[config.mk]
export PLATFORM = asap7
export DESIGN_NAME = wavetable_voice_sched
export DESIGN_NICKNAME = d
export VERILOG_FILES = /design/src/rtl/audio_pkg.sv /design/src/rtl/voice_phase_bank.sv /design/src/rtl/wavetable_voice_sched.sv
export SDC_FILE = /design/constraint.sdc
export NUM_CORES = 1
export LEC_CHECK = 0
export BUFFER_PORTS_ARGS = -buffer_cell BUFx2_ASAP7_75t_R
export CAP_MARGIN = 5
export CORE_ASPECT_RATIO = 1.75
export CORE_UTILIZATION = 50
export CORNER = TC
export CTS_CLUSTER_DIAMETER = 20
export DETAILED_ROUTE_END_ITERATION = 10
export GPL_TIMING_DRIVEN = 1
export PLACE_DENSITY = 0.84
export SETUP_SLACK_MARGIN = 2.0
export SLEW_MARGIN = 40
export SYNTH_ARGS = -nofsm -noshare
export SYNTH_HDL_FRONTEND = slang
export SYNTH_SLANG_ARGS = --single-unit
[constraint.sdc]
# times in ps, capacitances in fF
create_clock -name mclk -period 610 [get_ports mclk]
set_input_delay 30.5 -clock mclk [delete_from_list [all_inputs] [get_ports mclk]]
set_output_delay 30.5 -clock mclk [all_outputs]
set_load 1 [all_outputs]
[src/rtl/audio_pkg.sv]
// Shared audio definitions: default sample/table geometry and the voice
// scheduler state encoding.
package audio_pkg;

  localparam int unsigned SAMPLE_BITS = 16;
  localparam int unsigned CLIP_LEN    = 64;

  typedef logic signed [SAMPLE_BITS-1:0] sample_t;

  typedef enum logic [1:0] {
    IDLE,
    READ,
    ACC,
    PRESENT
  } sched_state_t;

endpackage

[src/rtl/voice_phase_bank.sv]
// Per-voice phase accumulators: combinational indexed read, one write port
// that either clears or adds an increment to the selected voice.
module voice_phase_bank #(
  parameter int unsigned NUM_VOICES = 4,
  parameter int unsigned PHASE_BITS = 24,
  parameter int unsigned IDX_BITS   = (NUM_VOICES > 1) ? $clog2(NUM_VOICES) : 1
) (
  input  logic                  clk,
  input  logic                  rst_n,
  input  logic [IDX_BITS-1:0]   rd_idx,
  output logic [PHASE_BITS-1:0] rd_phase,
  input  logic [IDX_BITS-1:0]   wr_idx,
  input  logic                  add_en,
  input  logic                  clr_en,
  input  logic [PHASE_BITS-1:0] inc
);

  logic [PHASE_BITS-1:0] phase [NUM_VOICES];

  assign rd_phase = phase[rd_idx];

  always_ff @(posedge clk or negedge rst_n) begin
    if (!rst_n) begin
      for (int unsigned i = 0; i < NUM_VOICES; i++) phase[i] <= '0;
    end else if (clr_en) begin
      phase[wr_idx] <= '0;
    end else if (add_en) begin
      phase[wr_idx] <= phase[wr_idx] + inc;
    end
  end

endmodule

[src/rtl/wavetable_voice_sched.sv]
// Per-frame voice sequencer: reads one wavetable entry per voice over a shared
// port, mixes them and presents one averaged sample per I2S frame.
module wavetable_voice_sched #(
  parameter int unsigned SAMPLE_BITS = audio_pkg::SAMPLE_BITS,
  parameter int unsigned CLIP_LEN    = audio_pkg::CLIP_LEN,
  parameter int unsigned NUM_VOICES  = 4,
  parameter int unsigned PHASE_BITS  = 24
) (
  input  logic                             mclk,
  input  logic                             rst_n,
  input  logic                             sample_req,
  input  logic [NUM_VOICES-1:0]            voice_en,
  input  logic [NUM_VOICES*PHASE_BITS-1:0] voice_inc,
  output logic                             tbl_rd,
  output logic [$clog2(CLIP_LEN)-1:0]      tbl_addr,
  input  logic [SAMPLE_BITS-1:0]           tbl_data,
  output logic [SAMPLE_BITS-1:0]           out_sample,
  output logic                             out_valid,
  input  logic                             out_ready,
  output logic                             busy,
  output logic                             overrun,
  input  logic                             clr_overrun
);
  import audio_pkg::*;

  localparam int unsigned ADDR_BITS = $clog2(CLIP_LEN);
  localparam int unsigned VSHIFT    = $clog2(NUM_VOICES);
  localparam int unsigned VBITS     = (NUM_VOICES > 1) ? VSHIFT : 1;
  localparam int unsigned ACC_BITS  = SAMPLE_BITS + VSHIFT;
  localparam logic [VBITS-1:0] LAST_V = VBITS'(NUM_VOICES - 1);

  sched_state_t state, state_nx;
  logic [VBITS-1:0]           v, v_nx;
  logic signed [ACC_BITS-1:0] acc, acc_nx, acc_sum;
  logic [PHASE_BITS-1:0]      rd_phase, cur_inc;
  logic                       ph_add, ph_clr;

  assign cur_inc = voice_inc[v*PHASE_BITS +: PHASE_BITS];

  voice_phase_bank #(
    .NUM_VOICES(NUM_VOICES),
    .PHASE_BITS(PHASE_BITS),
    .IDX_BITS  (VBITS)
  ) u_phase_bank (
    .clk     (mclk),
    .rst_n   (rst_n),
    .rd_idx  (v_nx),
    .rd_phase(rd_phase),
    .wr_idx  (v),
    .add_en  (ph_add),
    .clr_en  (ph_clr),
    .inc     (cur_inc)
  );

  always_comb begin
    state_nx = state;
    v_nx     = v;
    acc_nx   = acc;
    ph_add   = 1'b0;
    ph_clr   = 1'b0;
    acc_sum  = acc + ACC_BITS'($signed(tbl_data));
    unique case (state)
      IDLE: begin
        if (sample_req) begin
          state_nx = READ;
          v_nx     = '0;
          acc_nx   = '0;
        end
      end
      READ: state_nx = ACC;
      ACC: begin
        if (voice_en[v]) begin
          acc_nx = acc_sum;
          ph_add = 1'b1;
        end else begin
          ph_clr = 1'b1;
        end
        if (v == LAST_V) begin
          state_nx = PRESENT;
        end else begin
          v_nx     = v + 1'b1;
          state_nx = READ;
        end
      end
      PRESENT: if (out_ready) state_nx = IDLE;
      default: state_nx = IDLE;
    endcase
  end

  // Outputs are registered from next-state values so they line up with the
  // state they describe; the mix is taken from acc_nx to include the last voice.
  always_ff @(posedge mclk or negedge rst_n) begin
    if (!rst_n) begin
      state      <= IDLE;
      v          <= '0;
      acc        <= '0;
      tbl_rd     <= 1'b0;
      tbl_addr   <= '0;
      out_sample <= '0;
      out_valid  <= 1'b0;
      busy       <= 1'b0;
      overrun    <= 1'b0;
    end else begin
      state     <= state_nx;
      v         <= v_nx;
      acc       <= acc_nx;
      tbl_rd    <= (state_nx == READ);
      if (state_nx == READ) tbl_addr <= rd_phase[PHASE_BITS-1 -: ADDR_BITS];
      if (state == ACC && state_nx == PRESENT)
        out_sample <= SAMPLE_BITS'(acc_nx >>> VSHIFT);
      out_valid <= (state_nx == PRESENT);
      busy      <= (state_nx != IDLE);
      if (sample_req && state != IDLE) overrun <= 1'b1;
      else if (clr_overrun)            overrun <= 1'b0;
    end
  end

endmodule

==> Word-level counts from Yosys, hierarchy flattened <==
Cells that the tools add are included.
W data, S select, Z words.
{ "word_totals": {"romBits": 0, "n_memories": 0, "inputBits": 121, "regBits": 144, "mem_bits_rw": 0, "output_inout_bits": 26, "latchBits": 0} }
{ "op_classes": {"n_addsub": 3, "n_eq_ne": 8, "mux": 29, "n_div": 0, "bitwise_logic": 4, "n_reduce_logical": 10, "n_lt_le_gt_ge": 4, "n_shift": 1, "mul": 1} }
{ "op_table": {"columns": ["operator", "n"], "rows": [
  ["$mux W96", 2],
  ["$mux W24", 5],
  ["$and A96 B96 Y96", 1],
  ["$bmux W24 S2", 2],
  ["$bwmux W96", 1],
  ["$not A96 Y96", 1],
  ["$shiftx A96 B8 Y24", 1],
  ["$demux W24 S2", 1],
  ["$mux W18", 2],
  ["$pmux W18 S2", 1],
  ["$add A24 B24 Y24", 1],
  ["$add A18 B16 Y18", 1],
  ["$mux W2", 5],
  ["$reduce_bool A2 Y1", 5],
  ["$eq A2 B2 Y1 const B", 4],
  ["$pmux W2 S4", 1],
  ["$mux W1", 7],
  ["$ge A3 B3 Y1 const B", 2],
  ["$not A2 Y3", 2],
  ["$eq A2 B1 Y1 const B", 2],
  ["$mul A2 B2 Y4 const B", 1],
  ["$ne A2 B2 Y1 const B", 2],
  ["$pmux W2 S2", 1],
  ["$logic_and A1 B1 Y1", 3],
  ["6 further kinds", 6]
]} }

==> Logic depth before layout (Yosys ltp) <==
Gate-level depths: netlist (run 1).
{ "depth": {"ltp_word": 8, "ltp_mapped": 14} }

==> Hierarchy <==
A second synthesis (run 1) with hierarchy kept.
{ "hier_totals": {"hier_cells": 1328, "hier_area_um2": 173.896} }
{ "modules_own_cells": {"columns": ["module", "area_per_inst_um2", "cells_each", "instances"], "rows": [
  ["voice_phase_bank", 106.317, 780, 1],
  ["wavetable_voice_sched", 67.578, 548, 1]
]} }

==> Worst setup path before layout (run 1) <==
No wires, ideal clock.
{ "synth_timing": {"path_type": "register to register", "startpoint": "reg v[0]", "endpoint": "reg u_phase_bank.phase[47] in the netlist's numbering", "stages_incl_launch_ff": 14, "arrival_ps": 431.0, "slack_ps": 152.0, "setup_ps": 27.0, "cell_sequence": "DFFASRHQNx1 BUFx6f BUFx6f BUFx3 AND2x2 AO21x1 OAI21x1 XNOR2x2 OR4x1 OR2x2 OA22x2 OA211x2 XNOR2x1 OAI22x1"} }
{ "synth_between": {"elab_chain_len": 8, "elab_cells_between_ends": 24, "cone_classes": "add/sub: 1; mul: 1; order compare: 2; shift: 1; mux: 14; bitwise: 3; reduce/logical: 2"} }
{ "synth_lines": {"columns": ["element", "line_no", "rtl"], "rows": [
  ["start, declared", "wavetable_voice_sched.sv:33", "logic [VBITS-1:0] v, v_nx;"],
  ["start signal, assigned", "wavetable_voice_sched.sv:105", "v <= v_nx;"],
  ["branches (longest 8 deep; another with $add A24 B24 Y24)", null, null],
  ["end signal, assigned by index", "voice_phase_bank.sv:28", "phase[wr_idx] <= phase[wr_idx] + inc;"],
  ["end, declared", "voice_phase_bank.sv:18", "logic [PHASE_BITS-1:0] phase [NUM_VOICES];"]
]} }
Parallel ways; which one is timed is not known. The select of a mux whose other input is x is not followed.
A chain may end at the register's enable or synchronous reset.

==> Worst setup path after layout (run 1) <==
Same ends and word-level chain as after synthesis.

==> run metrics, run 1 <==
status=finished, final reports clean; post-synthesis sequential area ratio=0.329; Top Family by Delay on Critical Path=simple AND/OR/NAND/NOR gates; pin count of the biggest net entering global routing=between 80 and 90; CTS HTree Levels=4; Synth area leader=DFFASRHQNx1; DP HPWL=~2800 µm; Total Nets Final=roughly 1600; RR Endpoint=u_phase_bank.phase[47]$_DFFE_PN0P_; RD Place Congestion=approximately 0.56; fraction of registers with async set/reset=1.00; FF-to-FF Start=v[0]$_DFF_PN0_; CTS Root Cell=BUFx8; WP buf/inv=1; crit path time final=roughly 540 ps; Die Wd=approximately 16 µm; count of input and output buffers=between 100 and 150; Crit path largest cell delay=between 100 and 150 ps; drt total wl=around 3800 µm; commonest cells after routing, fill and taps aside=BUFx2 (156), INVx1 (148), DFFASRHQNx1 (144), TIEHIx1 (144), NAND2x1 (110); Hold Fails Final Rpt=0; Area growth syn-to-layout=16.0%; Num CTS Buffers=17; FMAX=about 1800 MHz; first-pass GRT wire length=around 5800 µm; share of cells above drive strength 1=0.427; fin area=192 µm²; # diodes=0; Worst Skew=between 6 and 7 ps; antenna viol nets, final=0; required time worst endpoint=approximately 660 ps; crit path max fanout=38; Register Area=roughly 55 µm²; Residual DRC=0; Total Neg Setup Slack=0 ps; setup violators final=0; Top FF cell, synth=DFFASRHQNx1; Arr. time, crit path=594 ps; slew margin rel.=0.455; Die Area=approximately 400 µm²; insertion delay to the later sink of the worst-skew pair=about 81 ps; grt ovf=0; Register-to-Register Path Depth=11; Die Ht=around 26 µm; Netlist Area Pre-Place=166 µm²; area of the core=326 µm²; r2r setup slk=a little under 70 ps; final slew viol count=0; fill count=about 1600; Slowest cell on crit path=DFFASRHQNx1; Worst-Margin Slew=174 ps; vias in the first global route=around 12000; share of Yosys cell area claimed by the top area cell type=0.329; max_cap viols=0; Avg Cell Area, Syn=between 0.1 and 0.15 µm²; commonest non-fill, non-tap cell in the layout=BUFx2; post-CTS sizing=0; Area after DPL=roughly 180 µm²; Worst-path clk slew=between 10 and 15 ps; #FFs+latches synth=between 100 and 150; Worst setup SP type=flip-flop; drt wl/cell=between 2 and 2.5 µm; sinks on the clock net=144; TritonCTS clock tree=built; Starting Density=0.509; multi-input logic area=a little under 100 µm²; Core Rows=just under 90; TritonRoute pass-1 iters=4; Synth Warn #=1; post-synthesis cell type count=42; kind of critical path=reg2reg; vias after detailed routing=12159; fin crit share=0.889; Synth area leaders=DFFASRHQNx1 (33%), AO211x2 (6.3%), NAND2x1 (5.8%); Clock Tree Buf Depth=2; unrepaired setup endpoints after global routing=no; Mapped Cells=1210; DR iter-0 viols=around 280; Worst Setup End Kind=flip-flop; Ports=around 150; Via density=approximately 7.3; HP Class=in2async; crit path cell chain=BUFx6f -> AND2x2 -> AO211x2 -> OA211x2 -> OR2x2 -> OR2x2 -> OR3x1 -> OR3x1 -> OA211x2 -> XNOR2x1 -> OAI22x1; Total GRT Usage=0.112
-- cell usage after synthesis (all sizes together), types with 2 or more instances --
master     count
DFFASRHQN    144
AO22           6
NAND3          4
XOR2          22
XNOR2         44
OR4            5
OR2           45
BUF           70
AND4           5
AO221          4
OAI22         40
AOI22          2
OA22           2
OA211         77
AOI211         6
OAI21         32
OR5            4
MAJ           26
AND2          82
AO211         45
NAND2        110
NOR2          53
OA21          60
OA33           2
AO21          72
INV          150
AND3          17
FA             2
AOI21         12
AO32          12
OA31          10
OR3           30
AO31          11
-- cell type report --
class / count / share of cell area
tie: 144 / 0.0327
clock inverter: 11 / 0.00508
clock buffer: 21 / 0.0309
inverter: 150 / 0.0343
timing repair buffer: 178 / 0.0722
tap: 176 / 0.0267
multi-input combinational: 845 / 0.514
sequential: 144 / 0.284
-- how the worst max path moves through the flow --
stage / startpoint / end / slack (ps) / cells after the start
floorplan: v[0]$_DFF_PN0_ / u_phase_bank.phase[47]$_DFFE_PN0P_ / 152 / 13
global placement: v[1]$_DFF_PN0_ / u_phase_bank.phase[23]$_DFFE_PN0P_ / 96 / 12
detailed placement: v[1]$_DFF_PN0_ / u_phase_bank.phase[23]$_DFFE_PN0P_ / 91 / 12
CTS: v[0]$_DFF_PN0_ / u_phase_bank.phase[47]$_DFFE_PN0P_ / 83 / 11
global route: v[0]$_DFF_PN0_ / u_phase_bank.phase[47]$_DFFE_PN0P_ / 64 / 11
finish: v[0]$_DFF_PN0_ / u_phase_bank.phase[47]$_DFFE_PN0P_ / 68 / 11
-- per-stage QoR --
step,util,std cells,setup WS [ps],hold slack [ps]
finish,0.590,1669,67.6,2.54
global route,0.590,1669,64.2,1.36
CTS,0.590,1669,82.8,0.134
detailed placement,0.567,1627,90.9,44.4
global placement,0.566,1625,95.7,43.7
floorplan,-,1353,152,9.34
-- layer usage --
layer | wire [µm] | up-vias | track usage
M4 | 409 | 118 | 0.0282
M7 | 0 | - | 0
M1 | - | 4555 | -
M3 | 2090 | 731 | 0.259
M5 | 136 | 0 | 0.0359
M6 | 0 | 0 | 0
M2 | 1160 | 6755 | 0.217
-- registers in the layout (all words and copies together) (netlist names) --
name and count:
state 2, u_phase_bank.phase 96, busy 1, out_sample 16, tbl_addr 6, overrun 1, out_valid 1, acc 18
v 2, tbl_rd 1
-- what timing repair did --
action                                  4_1_cts  5_1_grt
hold endpoints to repair                     69        0
setup buffers                                 0        0
hold buffers                                 10        0
endpoints found under the setup margin        0        0
-- cells by family (layout without fill, tap and decap cells) --
group,count (synthesis),count (layout),share of synthesized area
compound gates,395,395,0.318
xor+xnor,66,66,0.0640
fa+ha+maj,28,28,0.0230
buf+inv,220,360,0.0738
flops,144,144,0.329
other cells,1,144,0.000264
simple gates,356,356,0.192
-- tightest hold or removal path, stage by stage --
cell	delay (ps)
BUFx2	13
BUFx2	15
BUFx4	47
Power of run 1 is not shown: default switching activity piles up to over one toggle a cycle in this logic, so the estimate is an artifact.
==> run 2, diff against run 1 <==
==> constraint.sdc (replaced) <==
# times in ps, capacitances in fF
create_clock -name mclk -period 630 [get_ports mclk]
set_input_delay 31.5 -clock mclk [delete_from_list [all_inputs] [get_ports mclk]]
set_output_delay 31.5 -clock mclk [all_outputs]
set_load 1 [all_outputs]
==> run 2 against run 1 <==
  * Sequential share of layout area decreased by 0.19 points
  * Global-route usage decreased by 0.19 points
  * Hold slack improved by 4.0 ps
  * Critical path depth increased by 1
  * Register-to-register slack got worse by 2 ps
  * Wire length decreased by 2.9%
  * Critical path type unchanged
  * Critical endpoint is now u_phase_bank.phase[22]$_DFFE_PN0P_
==> run metrics, run 2 (synthesis results as in run 1) <==
slew margin rel.=0.420; Crit path largest cell delay=74 ps; first-pass GRT wire length=~5800 µm; post-CTS sizing=0; drt total wl=about 3700 µm; TritonCTS clock tree=built; Core Rows=approximately 90; Worst setup SP type=flip-flop; CTS Root Cell=BUFx8; Hold Fails Final Rpt=0; DP HPWL=around 2700 µm; unrepaired setup endpoints after global routing=no; grt ovf=0; Die Area=roughly 400 µm²; kind of critical path=reg2reg; area of the core=between 300 and 400 µm²; TritonRoute pass-1 iters=4; setup violators final=0; count of input and output buffers=between 100 and 150; max_cap viols=0; Total GRT Usage=0.110; sinks on the clock net=around 140; DR iter-0 viols=between 200 and 250; Total Neg Setup Slack=0 ps; Register Area=~55 µm²; Worst-path clk slew=between 10 and 15 ps; Largest register FFs=96; Worst Setup End Kind=flip-flop; vias after detailed routing=approximately 12000; Die Wd=about 16 µm; top flop regs=u_phase_bank.phase x96, acc x18, out_sample x16; Via density=between 7 and 8; HP Class=in2reg; Worst-Margin Slew=186 ps; Worst Skew=between 6 and 7 ps; Register-to-Register Path Depth=12; worst hold path cell count=4; FMAX=1770 MHz; pin count of the biggest net entering global routing=about 160; crit path max fanout=between 100 and 150; Num CTS Buffers=17; Die Ht=26.1 µm; RD Place Congestion=around 0.57; crit path time final=around 560 ps; crit path cell chain=BUFx24 -> BUFx24 -> NAND2x1 -> OA211x2 -> AO21x1 -> XNOR2x2 -> OR5x1 -> OA21x2 -> OA211x2 -> OA31x2 -> XNOR2x1 -> OAI22x1; commonest cells after routing, fill and taps aside=BUFx2 (157), INVx1 (148), DFFASRHQNx1 (144), TIEHIx1 (144), NAND2x1 (110); final slew viol count=0; required time worst endpoint=between 600 and 700 ps; Most flops, register=u_phase_bank.phase; fin crit share=0.896; status=finished, final reports clean; Area growth syn-to-layout=16.8%; commonest non-fill, non-tap cell in the layout=BUFx2; Clock Tree Buf Depth=2; Arr. time, crit path=615 ps; vias in the first global route=11670; insertion delay to the later sink of the worst-skew pair=between 80 and 90 ps; Ports=~150; Starting Density=0.509; CTS HTree Levels=4; drt wl/cell=~2.2 µm; share of cells above drive strength 1=0.428; Residual DRC=0; Total Nets Final=~1600; multi-input logic area=about 99 µm²; antenna viol nets, final=0; Slowest cell on crit path=DFFASRHQNx1; fill count=between 1500 and 2000; # diodes=0
run 2: changes by cell type in the layout (fill, tap and decap cells not counted), sizes merged:
cell     before  now
CKINVDC       0    1
INV         161  162
run 2: timing repair:
action | in CTS | in global routing
endpoints found under the hold margin | 66 | 0
hold buffers | 12 | 0
setup buffers | 0 | 0
run 2: final timing paths:
check	start	end	slack, ps
max	v[0]$_DFF_PN0_	u_phase_bank.phase[22]$_DFFE_PN0P_	65
min	tbl_data[1]	acc[1]$_DFFE_PN0P_	7
max reg2reg	v[0]$_DFF_PN0_	u_phase_bank.phase[22]$_DFFE_PN0P_	65
min reg2reg	u_phase_bank.phase[33]$_DFFE_PN0P_	u_phase_bank.phase[33]$_DFFE_PN0P_	56
max in group asynchronous	rst_n	u_phase_bank.phase[31]$_DFFE_PN0P_	493
min in group asynchronous	rst_n	u_phase_bank.phase[66]$_DFFE_PN0P_	14
run 2: final cells by class:
class,instances,area share
clock buffers,19,0.0295
clock inverters,13,0.00753
inverters,150,0.0340
multi-input cells,845,0.511
flip-flops and latches,144,0.282
well taps,176,0.0265
tie cells,144,0.0325
repair buffers,180,0.0770
run 2: worst max-delay path: cells and delay by family, from the launching register on:
family          cells  cell delay, ps
compound gates      6             179
xor+xnor            2              84
buf+inv             2              79
flops               1              74
simple gates        2              79
run 2: metal layers:
metal / wire [µm] / track usage / up-vias
M2: 1120 / 0.218 / 6676
M5: 90 / 0.0277 / 0
M7: 0 / 0 / -
M4: 424 / 0.0282 / 86
M3: 2050 / 0.256 / 820
M1: - / - / 4561
M6: 0 / 0 / 0
run 2: stage by stage:
| stage | cells | hold WS (ps) | setup slack [ps] | utilization | area (µm²) |
|---|---|---|---|---|---|
| finish | 1671 | 6.51 | 65.4 | 0.594 | 194 |
| global route | 1671 | 2.85 | 53.3 | 0.594 | 194 |
| CTS | 1670 | 3.53 | 100 | 0.593 | 193 |
| detailed placement | 1626 | 45.2 | 105 | 0.568 | 185 |
| global placement | 1618 | 44.7 | 109 | 0.565 | 184 |
| floorplan | 1353 | 10.3 | 172 | - | 172 |
Power of run 2 is left out for the same reason.
==> run 3, diff against run 2 <==
--- a/config.mk
+++ b/config.mk
@@ -5,15 +5,15 @@
 export SDC_FILE = /design/constraint.sdc
 export NUM_CORES = 1
 export LEC_CHECK = 0
-export BUFFER_PORTS_ARGS = -buffer_cell BUFx2_ASAP7_75t_R
 export CAP_MARGIN = 5
 export CORE_ASPECT_RATIO = 1.75
 export CORE_UTILIZATION = 50
 export CORNER = TC
 export CTS_CLUSTER_DIAMETER = 20
 export DETAILED_ROUTE_END_ITERATION = 10
+export DONT_BUFFER_PORTS = 1
 export GPL_TIMING_DRIVEN = 1
-export PLACE_DENSITY = 0.84
+export PLACE_DENSITY = 0.8
 export SETUP_SLACK_MARGIN = 2.0
 export SLEW_MARGIN = 40
 export SYNTH_ARGS = -nofsm -noshare
==> run 3 against run 2 <==
  * Fmax grew 2.8%
  * Register-to-register slack gained 16 ps
  * Sequential share of layout area grew 1.5 points
==> run metrics, run 3 (synthesis results as in run 1) <==
antenna viol nets, final=0; TritonRoute pass-1 iters=4; grt M3 use=0.246; slew margin rel.=0.459; Worst setup SP type=flip-flop; busiest grt layer=M3; drt wl/cell=approximately 2.4 µm; Residual DRC=0; top flop regs=u_phase_bank.phase x96, acc x18, out_sample x16; CTS HTree Levels=4; M4 Resource Use GR=0.0327; routed wl M3=approximately 2000 µm; insertion delay to the later sink of the worst-skew pair=80 ps; grt ovf=0; Ports=approximately 150; commonest non-fill, non-tap cell in the layout=INVx1; Worst Skew=around 7 ps; Hold Fails Final Rpt=0; crit path max fanout=54; setup violators final=0; DRT M2 WL=~1100 µm; TritonCTS clock tree=built; Worst-path clk slew=13 ps; RD Place Congestion=about 0.57; required time worst endpoint=between 600 and 700 ps; Starting Density=0.509; sinks on the clock net=between 100 and 150; Worst-Margin Slew=approximately 170 ps; kind of critical path=reg2reg; DR WL M4=417 µm; Worst Setup End Kind=flip-flop; crit path time final=about 550 ps; Core Rows=between 80 and 90; unrepaired setup endpoints after global routing=no; setup ws final=80.9 ps; DR iter-0 viols=between 200 and 250; Die Area=411 µm²; share of cells above drive strength 1=0.374; Die Wd=between 15 and 20 µm; pre-CTS setup slack=a little under 100 ps; Via density=about 7.6; first-pass GRT wire length=5670 µm; Clock Tree Buf Depth=2; FMAX=1820 MHz; drt total wl=~3700 µm; count of input and output buffers=0; HP Class=in2reg; M2 usage in global routing=0.218; CTS Root Cell=BUFx8; pin count of the biggest net entering global routing=107; Arr. time, crit path=approximately 600 ps; Largest register FFs=96; commonest cells after routing, fill and taps aside=INVx1 (148), DFFASRHQNx1 (144), TIEHIx1 (144), NAND2x1 (110), AND2x2 (82); final slew viol count=0; vias in the first global route=approximately 11000; max_cap viols=0; # diodes=0; status=finished, final reports clean; Most flops, register=u_phase_bank.phase; Total Nets Final=approximately 1500; Total GRT Usage=0.109; Num CTS Buffers=17; area of the core=approximately 330 µm²; DP HPWL=2670 µm; # Post-CTS Setup Buffers=0; fin crit share=0.872; vias after detailed routing=approximately 12000; Die Ht=between 20 and 30 µm; Area growth syn-to-layout=11.1%; Total Neg Setup Slack=0 ps
[run 3: final cells by class]
class	instances	area, µm²
Fill cell	1627	142
Multi-Input combinational cell	845	98.9
Sequential cell	144	54.6
Inverter	150	6.59
Tie cell	144	6.30
Clock buffer	22	6.17
Timing Repair Buffer	51	5.51
Tap cell	176	5.13
Clock inverter	10	0.904
[run 3: repair_timing]
action                                  CTS  global route
hold buffers                             27             2
endpoints found under the hold margin   165            39
endpoints found under the setup margin    0             0
[run 3: layer usage]
layer,vias up,part of all wire
M1,4303,-
M2,6516,0.31
M3,777,0.55
M4,93,0.11
M5,0,0.028
M6,0,0
M7,-,0
[run 3: worst max-delay path: stages, from the launching register on]
cell and delay [ps]:
DFFASRHQNx1 71, BUFx6f 36, BUFx24 49, NAND2x1 24, OA211x2 29, AO21x1 30, XNOR2x2 51, OR5x1 44
OA21x2 24, OA211x2 40, OA31x2 30, XNOR2x1 34, OAI22x1 21
[run 3: worst paths after layout]
check,from,endpoint,slack [ps],depth (start not counted)
min in group asynchronous,rst_n,tbl_addr[5]$_DFFE_PN0P_,5,4
worst max register to register,v[0]$_DFF_PN0_,u_phase_bank.phase[46]$_DFFE_PN0P_,81,12
max in group asynchronous,rst_n,acc[5]$_DFF_PN0_,509,5
worst min register to register,u_phase_bank.phase[65]$_DFFE_PN0P_,u_phase_bank.phase[65]$_DFFE_PN0P_,56,1
worst min-delay path,sample_req,overrun$_DFFE_PN0P_,4,5
worst max-delay path,v[0]$_DFF_PN0_,u_phase_bank.phase[46]$_DFFE_PN0P_,81,12
[run 3: metrics by stage]
| stage | cell area, µm² | std cells | hold WS, ps | utilization |
|---|---|---|---|---|
| after CTS | 183 | 1536 | 0.472 | 0.561 |
| after detailed placement | 174 | 1477 | 16.8 | 0.533 |
| after floorplan | 172 | 1353 | 10.3 | - |
| final | 184 | 1542 | 4.30 | 0.565 |
| after global placement | 173 | 1471 | 17.5 | 0.531 |
| after global routing | 184 | 1542 | 1.60 | 0.565 |
Power of run 3 is left out for the same reason.
